**config.mk**
```make
export PLATFORM = ihp-sg13g2
export DESIGN_NAME = toggle_sat_counter
export DESIGN_NICKNAME = d
export VERILOG_FILES = /design/src/rtl/toggle_sat_counter.sv
export SDC_FILE = /design/constraint.sdc
export NUM_CORES = 1
export LEC_CHECK = 0
export ABC_AREA = 1
export BUFFER_PORTS_ARGS = -buffer_cell sg13g2_buf_2
export CAP_MARGIN = 20
export CORE_AREA = 22 22 85 88
export CTS_CLUSTER_DIAMETER = 120
export DETAILED_ROUTE_END_ITERATION = 7
export DIE_AREA = 0 0 107 110
export GPL_TIMING_DRIVEN = 1
export PLACE_DENSITY = 0.44
export SETUP_SLACK_MARGIN = 0.3
export SYNTH_ARGS = -nofsm -noshare
export SYNTH_HDL_FRONTEND = slang
export SYNTH_SLANG_ARGS = --single-unit
export TNS_END_PERCENT = 30
```
**constraint.sdc**
```tcl
create_clock -name clk -period 1.3 [get_ports clk]
set_clock_uncertainty 0.15 [all_clocks]
set_input_delay 0.26 -clock clk [delete_from_list [all_inputs] [get_ports clk]]
set_output_delay 0.26 -clock clk [all_outputs]
set_load 0.02 [all_outputs]
```
**src/rtl/toggle_sat_counter.sv**
```systemverilog
// toggle_sat_counter: up-counter that sticks at all-ones instead of wrapping
module toggle_sat_counter #(
    parameter int W = 8
) (
    input  logic         clk,
    input  logic         rst_n,
    input  logic         inc,
    output logic [W-1:0] cnt
);

    logic [W-1:0] cnt_q;

    // Count on inc, hold once saturated
    always_ff @(posedge clk) begin
        if (!rst_n) cnt_q <= '0;
        else if (inc && cnt_q != '1) cnt_q <= cnt_q + 1'b1;
    end

    assign cnt = cnt_q;

endmodule

```
# After elaboration in Yosys (flattened, before gate mapping)
# Index checks and enable logic that the tools add are counted.
# classes
n_addsub,1
eq_ne,1
reduce_logical,1
# ops
operator,n
adder 8 x 1 -> 8 bit (second input constant),1
inequality test 8 bit (second input constant),1
logical AND 1 bit,1
# totals
ff_bits,8
inputBits,3
out_inout_bits,8
word_cells,4

# Depth between registers and ports, before layout
# Gate-level depths: netlist of run 1.
# depth
ltp_word,2
mapped_depth,7

# Worst setup path before layout of run 1
# OpenSTA, ideal clock, no wires.
# synth_path
path_type,register -> register
from,register cnt_q[0] (netlist: cnt[0])
to,register cnt_q[2] (netlist: cnt[2])
arrival_time_ns,0.871
required_ns,1.026
path_slack_ns,0.156
path_stages_with_launch,7
n_path_buf,0
synth_period_minus_slack_ns,1.144
path_cell_list,dfrbpq_1 nand2_2 nor3_2 nand4_1 nand2_2 nand2_1 a21oi_1
# synth_via
elab_chain_cells,2
# synth_rtl
element,line,rtl
"start, declared",11,logic [W-1:0] cnt_q;
"start signal, assigned",16,else if (inc && cnt_q != '1) cnt_q <= cnt_q + 1'b1;
branches (longest 2 deep; another with adder 8 x 1 -> 8 bit),--,
# Several ways; the timed one is not identified.
# A chain may end at the register's enable or synchronous reset.

# Final worst setup path of run 1
# layout_path
from,register cnt_q[2] (netlist: cnt[2])
to,register cnt_q[5] (netlist: cnt[5])
# The elaborated chain is that of the path after synthesis.

==> results of run 1 <==
[worst max-delay path, stage by stage, from the launching register on]
cell and delay, ps:
dfrbpq_2 220, inv_1 50, nor3_2 100, nand4_1 150, nand2_2 160, nor2_2 60, nor3_2 80
[path summary, 6_finish.rpt]
check                             end  slack (ps)  cells after the start
setup reg to reg  cnt[5]$_SDFFE_PN0P_         220                      6
hold / removal    cnt[1]$_SDFFE_PN0P_         120                      3
setup / recovery  cnt[5]$_SDFFE_PN0P_         220                      6
hold reg to reg   cnt[7]$_SDFFE_PN0P_         180                      2
[where the power goes]
part           internal (mW)  switching (mW)  total [mW]
sequential             0.339         0.00365       0.343
clock                 0.0457          0.0550       0.101
combinational         0.0136          0.0233      0.0370
total                  0.398          0.0819       0.481
[cell families after synthesis]
group	count (synthesis)
AO/OA/AOI/OAI	8
XOR/XNOR	3
buffers and inverters	8
flip-flops	8
other	1
AND/OR/NAND/NOR	26
[per-stage QoR]
step | hold WS, ps | util [%] | area [um2]
floorplan | 182.1 | - | 840.1
global placement | 161.9 | 23.22 | 938.0
detailed placement | 166.7 | 23.22 | 938.0
CTS | 113.4 | 25.60 | 1034
global route | 111.5 | 27.88 | 1127
finish | 118.0 | 27.88 | 1127
[cells in the final DEF, fill, tap and decap left out]
| cell | count |
|---|---|
| nand2_2 | 8 |
| a21oi_2 | 4 |
| buf_2 | 13 |
| o21ai_1 | 1 |
| nor3_2 | 3 |
| tiehi | 8 |
| nand3_1 | 5 |
| nand4_1 | 1 |
| inv_2 | 1 |
| dfrbpq_1 | 4 |
| nor2_2 | 1 |
| nor2b_2 | 1 |
| inv_1 | 7 |
| nor2_1 | 3 |
| nand2_1 | 4 |
| a21oi_1 | 3 |
| dfrbpq_2 | 4 |
| buf_1 | 14 |
| xnor2_1 | 3 |
[repair_timing]
item                       CTS  global route
resized for setup            4            11
pin swaps                    6             6
setup endpoints to repair    8             8
setup buffers                7             6
[final cells by class]
| class | count | area [um2] | share of cell area (%) |
|---|---|---|---|
| Multi-Input combinational cell | 37 | 404.6 | 35.91 |
| Timing Repair Buffer | 24 | 192.3 | 17.07 |
| Clock buffer | 3 | 27.22 | 2.415 |
| Sequential cell | 8 | 399.2 | 35.43 |
| Tie cell | 8 | 58.06 | 5.153 |
| Inverter | 8 | 45.36 | 4.026 |
[routing by layer]
layer	wire length (um)	GRT usage, %	part of all wire [%]	vias up
Metal4	10	0	0.57	0
Metal3	640	2.930	36	4
Metal2	1116	5.923	63	161
Metal1	-	-	-	239
Metal5	0	0	0	-
==> impl_metrics.py, run 1 <==
metrics = {
    "outcome": {
        "outcome": "completed",
    },
    "clocking": {
        "clock_tree.htree_level_count": 1,
        "numClockSinks": 8,
        "clk_latency_ps": 150,
        "clock-root-buffer": "buf_2",
        "clk_pin_slew_worst_paths_ps": 50,
        "tritoncts": "built",
        "cts.hold.buffers_added": 0,
        "tritoncts.num_buffers": 3,
        "clk_path_buf_depth": 2,
    },
    "power_and_ir_drop": {
        "total_leakage_power_nw": 182.6,
        "power_per_cell_area_nw_per_um2": 426.6,
        "power.ir.vdd_worst_mv": 2.465,
        "power_consumption_mw": 0.4806,
    },
    "critical_path": {
        "reg2reg_from": "cnt[2]$_SDFFE_PN0P_",
        "end_kind": "register",
        "worstPathMaxFanout": 7,
        "crit_required_ps": 1180,
        "critPathArrivalTime_ps": 960,
        "critical_path.startpoint": "cnt[2]$_SDFFE_PN0P_",
        "setup.worst_path.start_class": "register",
        "worstSetupPathType": "register to register",
    },
    "logic_synthesis": {
        "synth_xor_xnor_area_share_pct": 5.568,
        "post_synth_and_or_nand_nor_area_fraction_pct": 28.54,
        "post_synth_mux_area_share_pct": 0,
        "synthesis.yosys.warnings": 1,
        "synth.ff_latch_count": 8,
        "synth_cell_type_count": 14,
        "synth_area_leader_cell": "dfrbpq_1",
        "synth.yosys.seq_area_share_pct": 50.12,
        "syn-instance-count": 54,
        "synth-compound-area-share_pct": 9.281,
        "synth_comb_area_leader": "simple AND/OR/NAND/NOR gates",
        "netlist_area_um2": 782.0,
        "synth.avg_cell_area_um2": 14.48,
        "yosys-top-cells-area": "dfrbpq_1 50%, nand2_1 9.3%, a21oi_1 8.1%, nand3_1 5.8%, inv_1 5.6%",
        "synth_most_common_cell": "nand2_1",
        "synth.top_cells.by_count": "10 x nand2_1, 8 x dfrbpq_1, 8 x inv_1",
        "postSynth.topFlopCell": "dfrbpq_1",
        "synth_top_area_share_pct": 50.12,
    },
    "placed_design": {
        "globalplace.congestion": 0.4531,
        "post_place_setup_slack_ps": 125.3,
        "post-dp-hpwl_um": 1165,
        "placedCellCount": 72,
        "place.port_buffers": 10,
    },
    "route": {
        "post-route-drc-count": 0,
        "detailroute.via_count": 404,
        "wl_per_instance_um": 20.08,
        "viasPerCell": 4.591,
        "detail_route.wirelength_um": 1767,
        "final_antenna_net_count": 0,
        "detail_route.first_pass.iterations": 4,
        "dr.first_iter.drc_count": 20,
    },
    "sta": {
        "timing.final.setup_violations": 0,
        "setup_tns_ps": 0,
        "fanout_violations": 0,
        "finalWorstSetupSlack_ps": 218.7,
        "slew_headroom_pct": 92.12,
        "timing_worst_slew_pin_value_ps": 197.5,
        "hold_vio_cnt_final": 0,
        "final-max-slew-violation-count": 0,
        "achievable_clock_frequency_mhz": 924.8,
        "rsz0062_at_grt": "yes",
        "fin_crit_sh_pct": 83.18,
        "post_layout_minimum_cycle_time_ps": 1081,
    },
    "hold_path": {
        "worstHoldStart": "rst_n",
        "hold_path.class": "input port to register",
    },
    "grt": {
        "grt.total_usage_pct": 2.130,
        "grt_pass1_vias": 426,
        "wire_length_of_the_first_global_routing_pass_um": 2700,
        "grt_remaining_overflow": 0,
        "grt_max_degree": 8,
        "grt_antenna_before_repair": 0,
    },
    "floorplanning": {
        "die_height_um": 110,
        "pin_count": 11,
        "initial_core_util_pct": 19.35,
        "fp.dieArea_um2": 11770,
        "floorplan.rows": 17,
        "tap-cell-count": 0,
        "die_w_um": 107,
        "design.core.area_um2": 4041,
    },
    "flow_run": {
        "maxCapViolCount": 0,
    },
    "cells_and_area": {
        "largest_register_ff_count": 8,
        "diode_count": 0,
        "finish.net_count": 93,
        "share_of_cells_above_drive_strength_1_pct": 39.77,
        "fill_cells": 295,
        "finish.cell_count_without_fillers": 88,
        "syn_to_final_growth_pct": 44.08,
    },
}
Power figures use the tool's default switching activity.
==> inputs of run 2 (changes only) <==
==> constraint.sdc (replaced) <==
create_clock -name clk -period 1 [get_ports clk]
set_clock_uncertainty 0.15 [all_clocks]
set_input_delay 0.2 -clock clk [delete_from_list [all_inputs] [get_ports clk]]
set_output_delay 0.2 -clock clk [all_outputs]
set_load 0.02 [all_outputs]
==> impl_metrics.py, run 2 (synthesis results as in run 1) <==
metrics = {
    "cells_and_area": {
        "finish.net_count": 96,
        "most_frequent_cells_in_the_layout": "13 x buf_1, 8 x nand2_1, 8 x buf_2, 8 x tiehi, 8 x buf_8",
        "sequential_cell_area_um2": 401.0,
        "area_occupied_by_multi_input_gates_um2": 377.4,
        "diode_count": 0,
        "finish.cell_count_without_fillers": 91,
        "largest_register_ff_count": 8,
        "share_of_cells_above_drive_strength_1_pct": 38.46,
        "syn_to_final_growth_pct": 64.27,
        "mostFrequentLayoutCell": "buf_1",
        "fill_cells": 287,
    },
    "placed_design": {
        "place.port_buffers": 10,
        "globalplace.congestion": 0.4531,
        "post-dp-hpwl_um": 1297,
        "placedCellCount": 86,
    },
    "sta": {
        "hold_vio_cnt_final": 0,
        "rsz0062_at_grt": "yes",
        "fanout_violations": 0,
        "finalWorstSetupSlack_ps": -39.79,
        "slew_headroom_pct": 93.64,
        "fin_crit_sh_pct": 104.0,
        "timing_worst_slew_pin_value_ps": 159.6,
        "final-max-slew-violation-count": 0,
        "post_layout_minimum_cycle_time_ps": 1040,
        "timing.final.setup_violations": 8,
        "achievable_clock_frequency_mhz": 961.7,
        "setup_tns_ps": -217.0,
    },
    "route": {
        "viasPerCell": 4.802,
        "detail_route.wirelength.metal2_um": 959,
        "post-route-drc-count": 0,
        "metal3_wirelength_um": 702,
        "dr.first_iter.drc_count": 14,
        "metal4WireLength_um": 20,
        "detail_route.first_pass.iterations": 3,
        "final_antenna_net_count": 0,
        "wl_per_instance_um": 18.47,
        "detail_route.wirelength_um": 1681,
        "detailroute.via_count": 437,
    },
    "grt": {
        "metal2_usage_pct": 5.474,
        "grt_pass1_vias": 467,
        "grt.total_usage_pct": 2.139,
        "grt_use_metal3_pct": 3.312,
        "grt_remaining_overflow": 0,
        "grt_max_degree": 8,
        "grt.busiest_layer": "Metal2",
        "grt_antenna_before_repair": 0,
        "metal4_layer_usage_reported_by_global_route_pct": 0,
        "wire_length_of_the_first_global_routing_pass_um": 2707,
    },
    "clocking": {
        "numClockSinks": 8,
        "clk_latency_ps": 150,
        "tritoncts": "built",
        "clock_tree.htree_level_count": 1,
        "clk_path_buf_depth": 2,
        "tritoncts.num_buffers": 3,
        "clock-root-buffer": "buf_2",
        "clk_pin_slew_worst_paths_ps": 60,
        "cts.hold.buffers_added": 0,
    },
    "critical_path": {
        "crit_required_ps": 880,
        "worstPathMaxFanout": 7,
        "end_kind": "register",
        "critPathArrivalTime_ps": 910,
        "setup.worst_path.start_class": "register",
        "timing.reg2reg.setup_slack_ps": -40,
        "worstSetupPathType": "register to register",
    },
    "floorplanning": {
        "pin_count": 11,
        "die_w_um": 107,
        "floorplan.rows": 17,
        "design.core.area_um2": 4041,
        "die_height_um": 110,
        "fp.dieArea_um2": 11770,
        "tap-cell-count": 0,
        "initial_core_util_pct": 19.35,
    },
    "flow_run": {
        "maxCapViolCount": 0,
    },
    "power_and_ir_drop": {
        "total_leakage_power_nw": 179.4,
        "power_per_cell_area_nw_per_um2": 491.2,
        "power.ir.vdd_worst_mv": 2.362,
    },
    "outcome": {
        "violations_in_the_final_reports": "setup timing",
        "outcome": "complete, but fails checks",
    },
    "hold_path": {
        "hold_path.class": "input port to register",
    },
}
-- run 2: changes by cell type in the layout (fill, tap and decap cells not counted), moves of 3 or more --
cell and change:
a21oi_1 +3, a21oi_2 -3, buf_2 -5, buf_8 +8
nand2_1 +4, nand2_2 -4
-- run 2: area by class of cell --
| cell class | count | share of cell area [%] |
|---|---|---|
| timing repair buffer | 27 | 29.10 |
| inverter | 8 | 3.672 |
| sequential | 8 | 31.21 |
| tie | 8 | 4.520 |
| clock buffer | 3 | 2.119 |
| multi-input combinational | 37 | 29.38 |
-- run 2: critical path, stage by stage (launching register included) --
cell      delay, ps
dfrbpq_2        210
inv_2            40
nor3_2          100
nand4_1         140
nand2_2         130
nand2_1          70
a21oi_1          70
-- run 2: path summary, 6_finish.rpt --
path | startpoint | end | cells after the start
max | cnt[3]$_SDFFE_PN0P_ | cnt[0]$_SDFFE_PN0P_ | 6
max reg2reg | cnt[3]$_SDFFE_PN0P_ | cnt[0]$_SDFFE_PN0P_ | 6
min | rst_n | cnt[1]$_SDFFE_PN0P_ | 3
min reg2reg | cnt[5]$_SDFFE_PN0P_ | cnt[5]$_SDFFE_PN0P_ | 2
-- run 2: power breakdown --
group	switching [mW]	internal, mW
Clock	0.0734	0.0595
Combinational	0.0284	0.0249
Sequential	0.00387	0.441
Total	0.106	0.525
-- run 2: metrics by stage --
stage / setup WS [ps] / instance area (um2) / hold slack, ps / power (mW) / util, %
2_1_floorplan: -125.9 / 840.1 / 135.8 / 0.4732 / -
4_1_cts: -47.18 / 1252 / 50.20 / 0.6393 / 30.98
5_1_grt: -111.6 / 1285 / 50.39 / 0.6573 / 31.79
3_3_place_gp: -85.53 / 1040 / 169.1 / 0.4926 / 25.73
3_5_place_dp: -97.56 / 1040 / 167.4 / 0.4927 / 25.73
6_report: -39.79 / 1285 / 58.16 / 0.6310 / 31.79
-- run 2: per-layer routing --
layer / vias up / part of all wire [%]
Metal5: - / 0
Metal3: 4 / 42
Metal4: 0 / 1.2
Metal1: 245 / -
Metal2: 188 / 57
-- run 2: what timing repair did --
item                       in CTS  in global routing
pin swaps                       5                  4
resized for setup              21                  4
setup endpoints to repair      16                 16
setup buffers                   1                  1
==> inputs of run 3 (changes only) <==
==> constraint.sdc (replaced) <==
create_clock -name clk -period 1.1 [get_ports clk]
set_clock_uncertainty 0.15 [all_clocks]
set_input_delay 0.22 -clock clk [delete_from_list [all_inputs] [get_ports clk]]
set_output_delay 0.22 -clock clk [all_outputs]
set_load 0.02 [all_outputs]
==> impl_metrics.py, run 3 (synthesis results as in run 1) <==
metrics = {
    "outcome": {
        "outcome": "completed",
    },
    "grt": {
        "grt_antenna_before_repair": 0,
        "wire_length_of_the_first_global_routing_pass_um": 2642,
        "grt_pass1_vias": 432,
        "grt_remaining_overflow": 0,
        "grt.total_usage_pct": 2.183,
        "grt_max_degree": 8,
    },
    "floorplanning": {
        "floorplan.rows": 17,
        "tap-cell-count": 0,
        "die_w_um": 107,
        "pin_count": 11,
        "initial_core_util_pct": 19.35,
        "die_height_um": 110,
        "fp.dieArea_um2": 11770,
        "design.core.area_um2": 4041,
    },
    "power_and_ir_drop": {
        "total_leakage_power_nw": 183.5,
        "swShare_pct": 16.04,
        "internal_mw": 0.4858,
        "netSwitchingPower_mw": 0.09282,
        "share_clk_of_total_power_pct": 22.4,
        "power_per_cell_area_nw_per_um2": 493.0,
        "combinational_share_of_power_pct": 7.6,
        "power.ir.vdd_worst_mv": 2.833,
        "power.sequential.fraction_pct": 70.0,
    },
    "route": {
        "post-route-drc-count": 0,
        "wl_per_instance_um": 19.53,
        "viasPerCell": 4.930,
        "detailroute.via_count": 424,
        "detail_route.first_pass.iterations": 4,
        "final_antenna_net_count": 0,
        "detail_route.wirelength_um": 1680,
        "dr.first_iter.drc_count": 34,
    },
    "cells_and_area": {
        "area_occupied_by_multi_input_gates_um2": 353.8,
        "fill_cells": 292,
        "syn_to_final_growth_pct": 50.12,
        "finish.net_count": 90,
        "final_design_area_no_fill_um2": 1174,
        "largest_register_ff_count": 8,
        "most_frequent_cells_in_the_layout": "10 x buf_2, 9 x nand2_1, 9 x buf_1, 8 x inv_1, 8 x tiehi",
        "sequential_cell_area_um2": 399.2,
        "diode_count": 0,
        "mostFrequentLayoutCell": "buf_2",
        "share_of_cells_above_drive_strength_1_pct": 30.23,
    },
    "sta": {
        "setup_tns_ps": 0,
        "hold_vio_cnt_final": 0,
        "post_layout_minimum_cycle_time_ps": 1097,
        "timing.final.setup_violations": 0,
        "timing_worst_slew_pin_value_ps": 161.7,
        "fin_crit_sh_pct": 99.69,
        "rsz0062_at_grt": "yes",
        "fanout_violations": 0,
        "slew_headroom_pct": 93.55,
        "final-max-slew-violation-count": 0,
        "achievable_clock_frequency_mhz": 911.9,
    },
    "clocking": {
        "tritoncts.num_buffers": 3,
        "clock-root-buffer": "buf_2",
        "numClockSinks": 8,
        "clock_tree.htree_level_count": 1,
        "clk_pin_slew_worst_paths_ps": 50,
        "tritoncts": "built",
        "clk_path_buf_depth": 2,
        "clk_latency_ps": 150,
        "cts.hold.buffers_added": 0,
    },
    "critical_path": {
        "crit_family": "simple AND/OR/NAND/NOR gates",
        "timing.critical_path.slowest_cell_delay_ps": 210,
        "critical_path_buf_inv_count": 0,
        "critPathArrivalTime_ps": 970,
        "worstSetupPathType": "register to register",
        "setup.worst_path.start_class": "register",
        "worstPathMaxFanout": 7,
        "critPathSlowestCell": "dfrbpq_2",
        "crit_required_ps": 980,
        "cpMostUsedCell": "nand2_2",
        "end_kind": "register",
        "timing.critical_path.cells": "nand2_2 > nor3_2 > nand4_1 > nand2_2 > nand2_1 > a21oi_1",
    },
    "placed_design": {
        "place.port_buffers": 10,
        "globalplace.congestion": 0.4531,
        "post-dp-hpwl_um": 1267,
        "placed_area_um2": 988.8,
    },
    "flow_run": {
        "maxCapViolCount": 0,
    },
    "hold_path": {
        "hold_path.class": "input port to register",
    },
}
run 3: changes by cell type in the layout (fill, tap and decap cells not counted), sizes merged:
cell / delta
buf: -5
run 3: metrics by stage:
| stage | instances | hold slack [ps] | setup slack, ps | power, mW | util, % |
|---|---|---|---|---|---|
| floorplan | 61 | 155.8 | -25.88 | 0.4302 | - |
| global placement | 79 | 161.2 | 17.31 | 0.4459 | 24.47 |
| detailed placement | 79 | 171.3 | -2.346 | 0.4461 | 24.47 |
| CTS | 86 | 65.16 | 37.56 | 0.5795 | 26.04 |
| global route | 86 | 53.14 | -98.51 | 0.6093 | 29.05 |
| finish | 86 | 72.88 | 3.382 | 0.5788 | 29.05 |
run 3: path summary, 6_finish.rpt:
check / from / endpoint / slack, ps / depth (start not counted)
hold reg to reg: cnt[7]$_SDFFE_PN0P_ / cnt[7]$_SDFFE_PN0P_ / 180 / 2
hold / removal: rst_n / cnt[1]$_SDFFE_PN0P_ / 70 / 3
setup reg to reg: cnt[1]$_SDFFE_PN0P_ / cnt[3]$_SDFFE_PN0P_ / 3 / 6
setup / recovery: cnt[1]$_SDFFE_PN0P_ / cnt[3]$_SDFFE_PN0P_ / 3 / 6
run 3: worst min-delay path, stage by stage:
cell and delay [ps]:
buf_2 70, nand2_1 40, nor2_1 30
run 3: final cells by class:
class                           instances  area share (%)
Clock buffer                            4           2.937
Timing Repair Buffer                   21           24.27
Inverter                                8           3.709
Multi-Input combinational cell         37           30.14
Tie cell                                8           4.946
Sequential cell                         8           34.00
run 3: layer usage:
layer	part of all wire, %	wire length, um	GRT usage [%]
Metal2	56	937	5.801
Metal3	42	701	3.217
Metal4	2.5	42	0
Metal5	0	0	0
run 3: repair_timing:
item / in CTS / in global routing
setup buffers: 3 / 0
cloned: 0 / 0
endpoints found under the setup margin: 16 / 16
resized for setup: 1 / 12
pin swaps: 1 / 1
run 3: power groups by stage:
stage / Clock, mW / Combinational, mW / Sequential, mW
floorplan: 0 / 0.0160 / 0.414
global placement: 0 / 0.0351 / 0.411
detailed placement: 0 / 0.0350 / 0.411
CTS: 0.140 / 0.0357 / 0.404
global route: 0.156 / 0.0494 / 0.404
finish: 0.130 / 0.0443 / 0.405
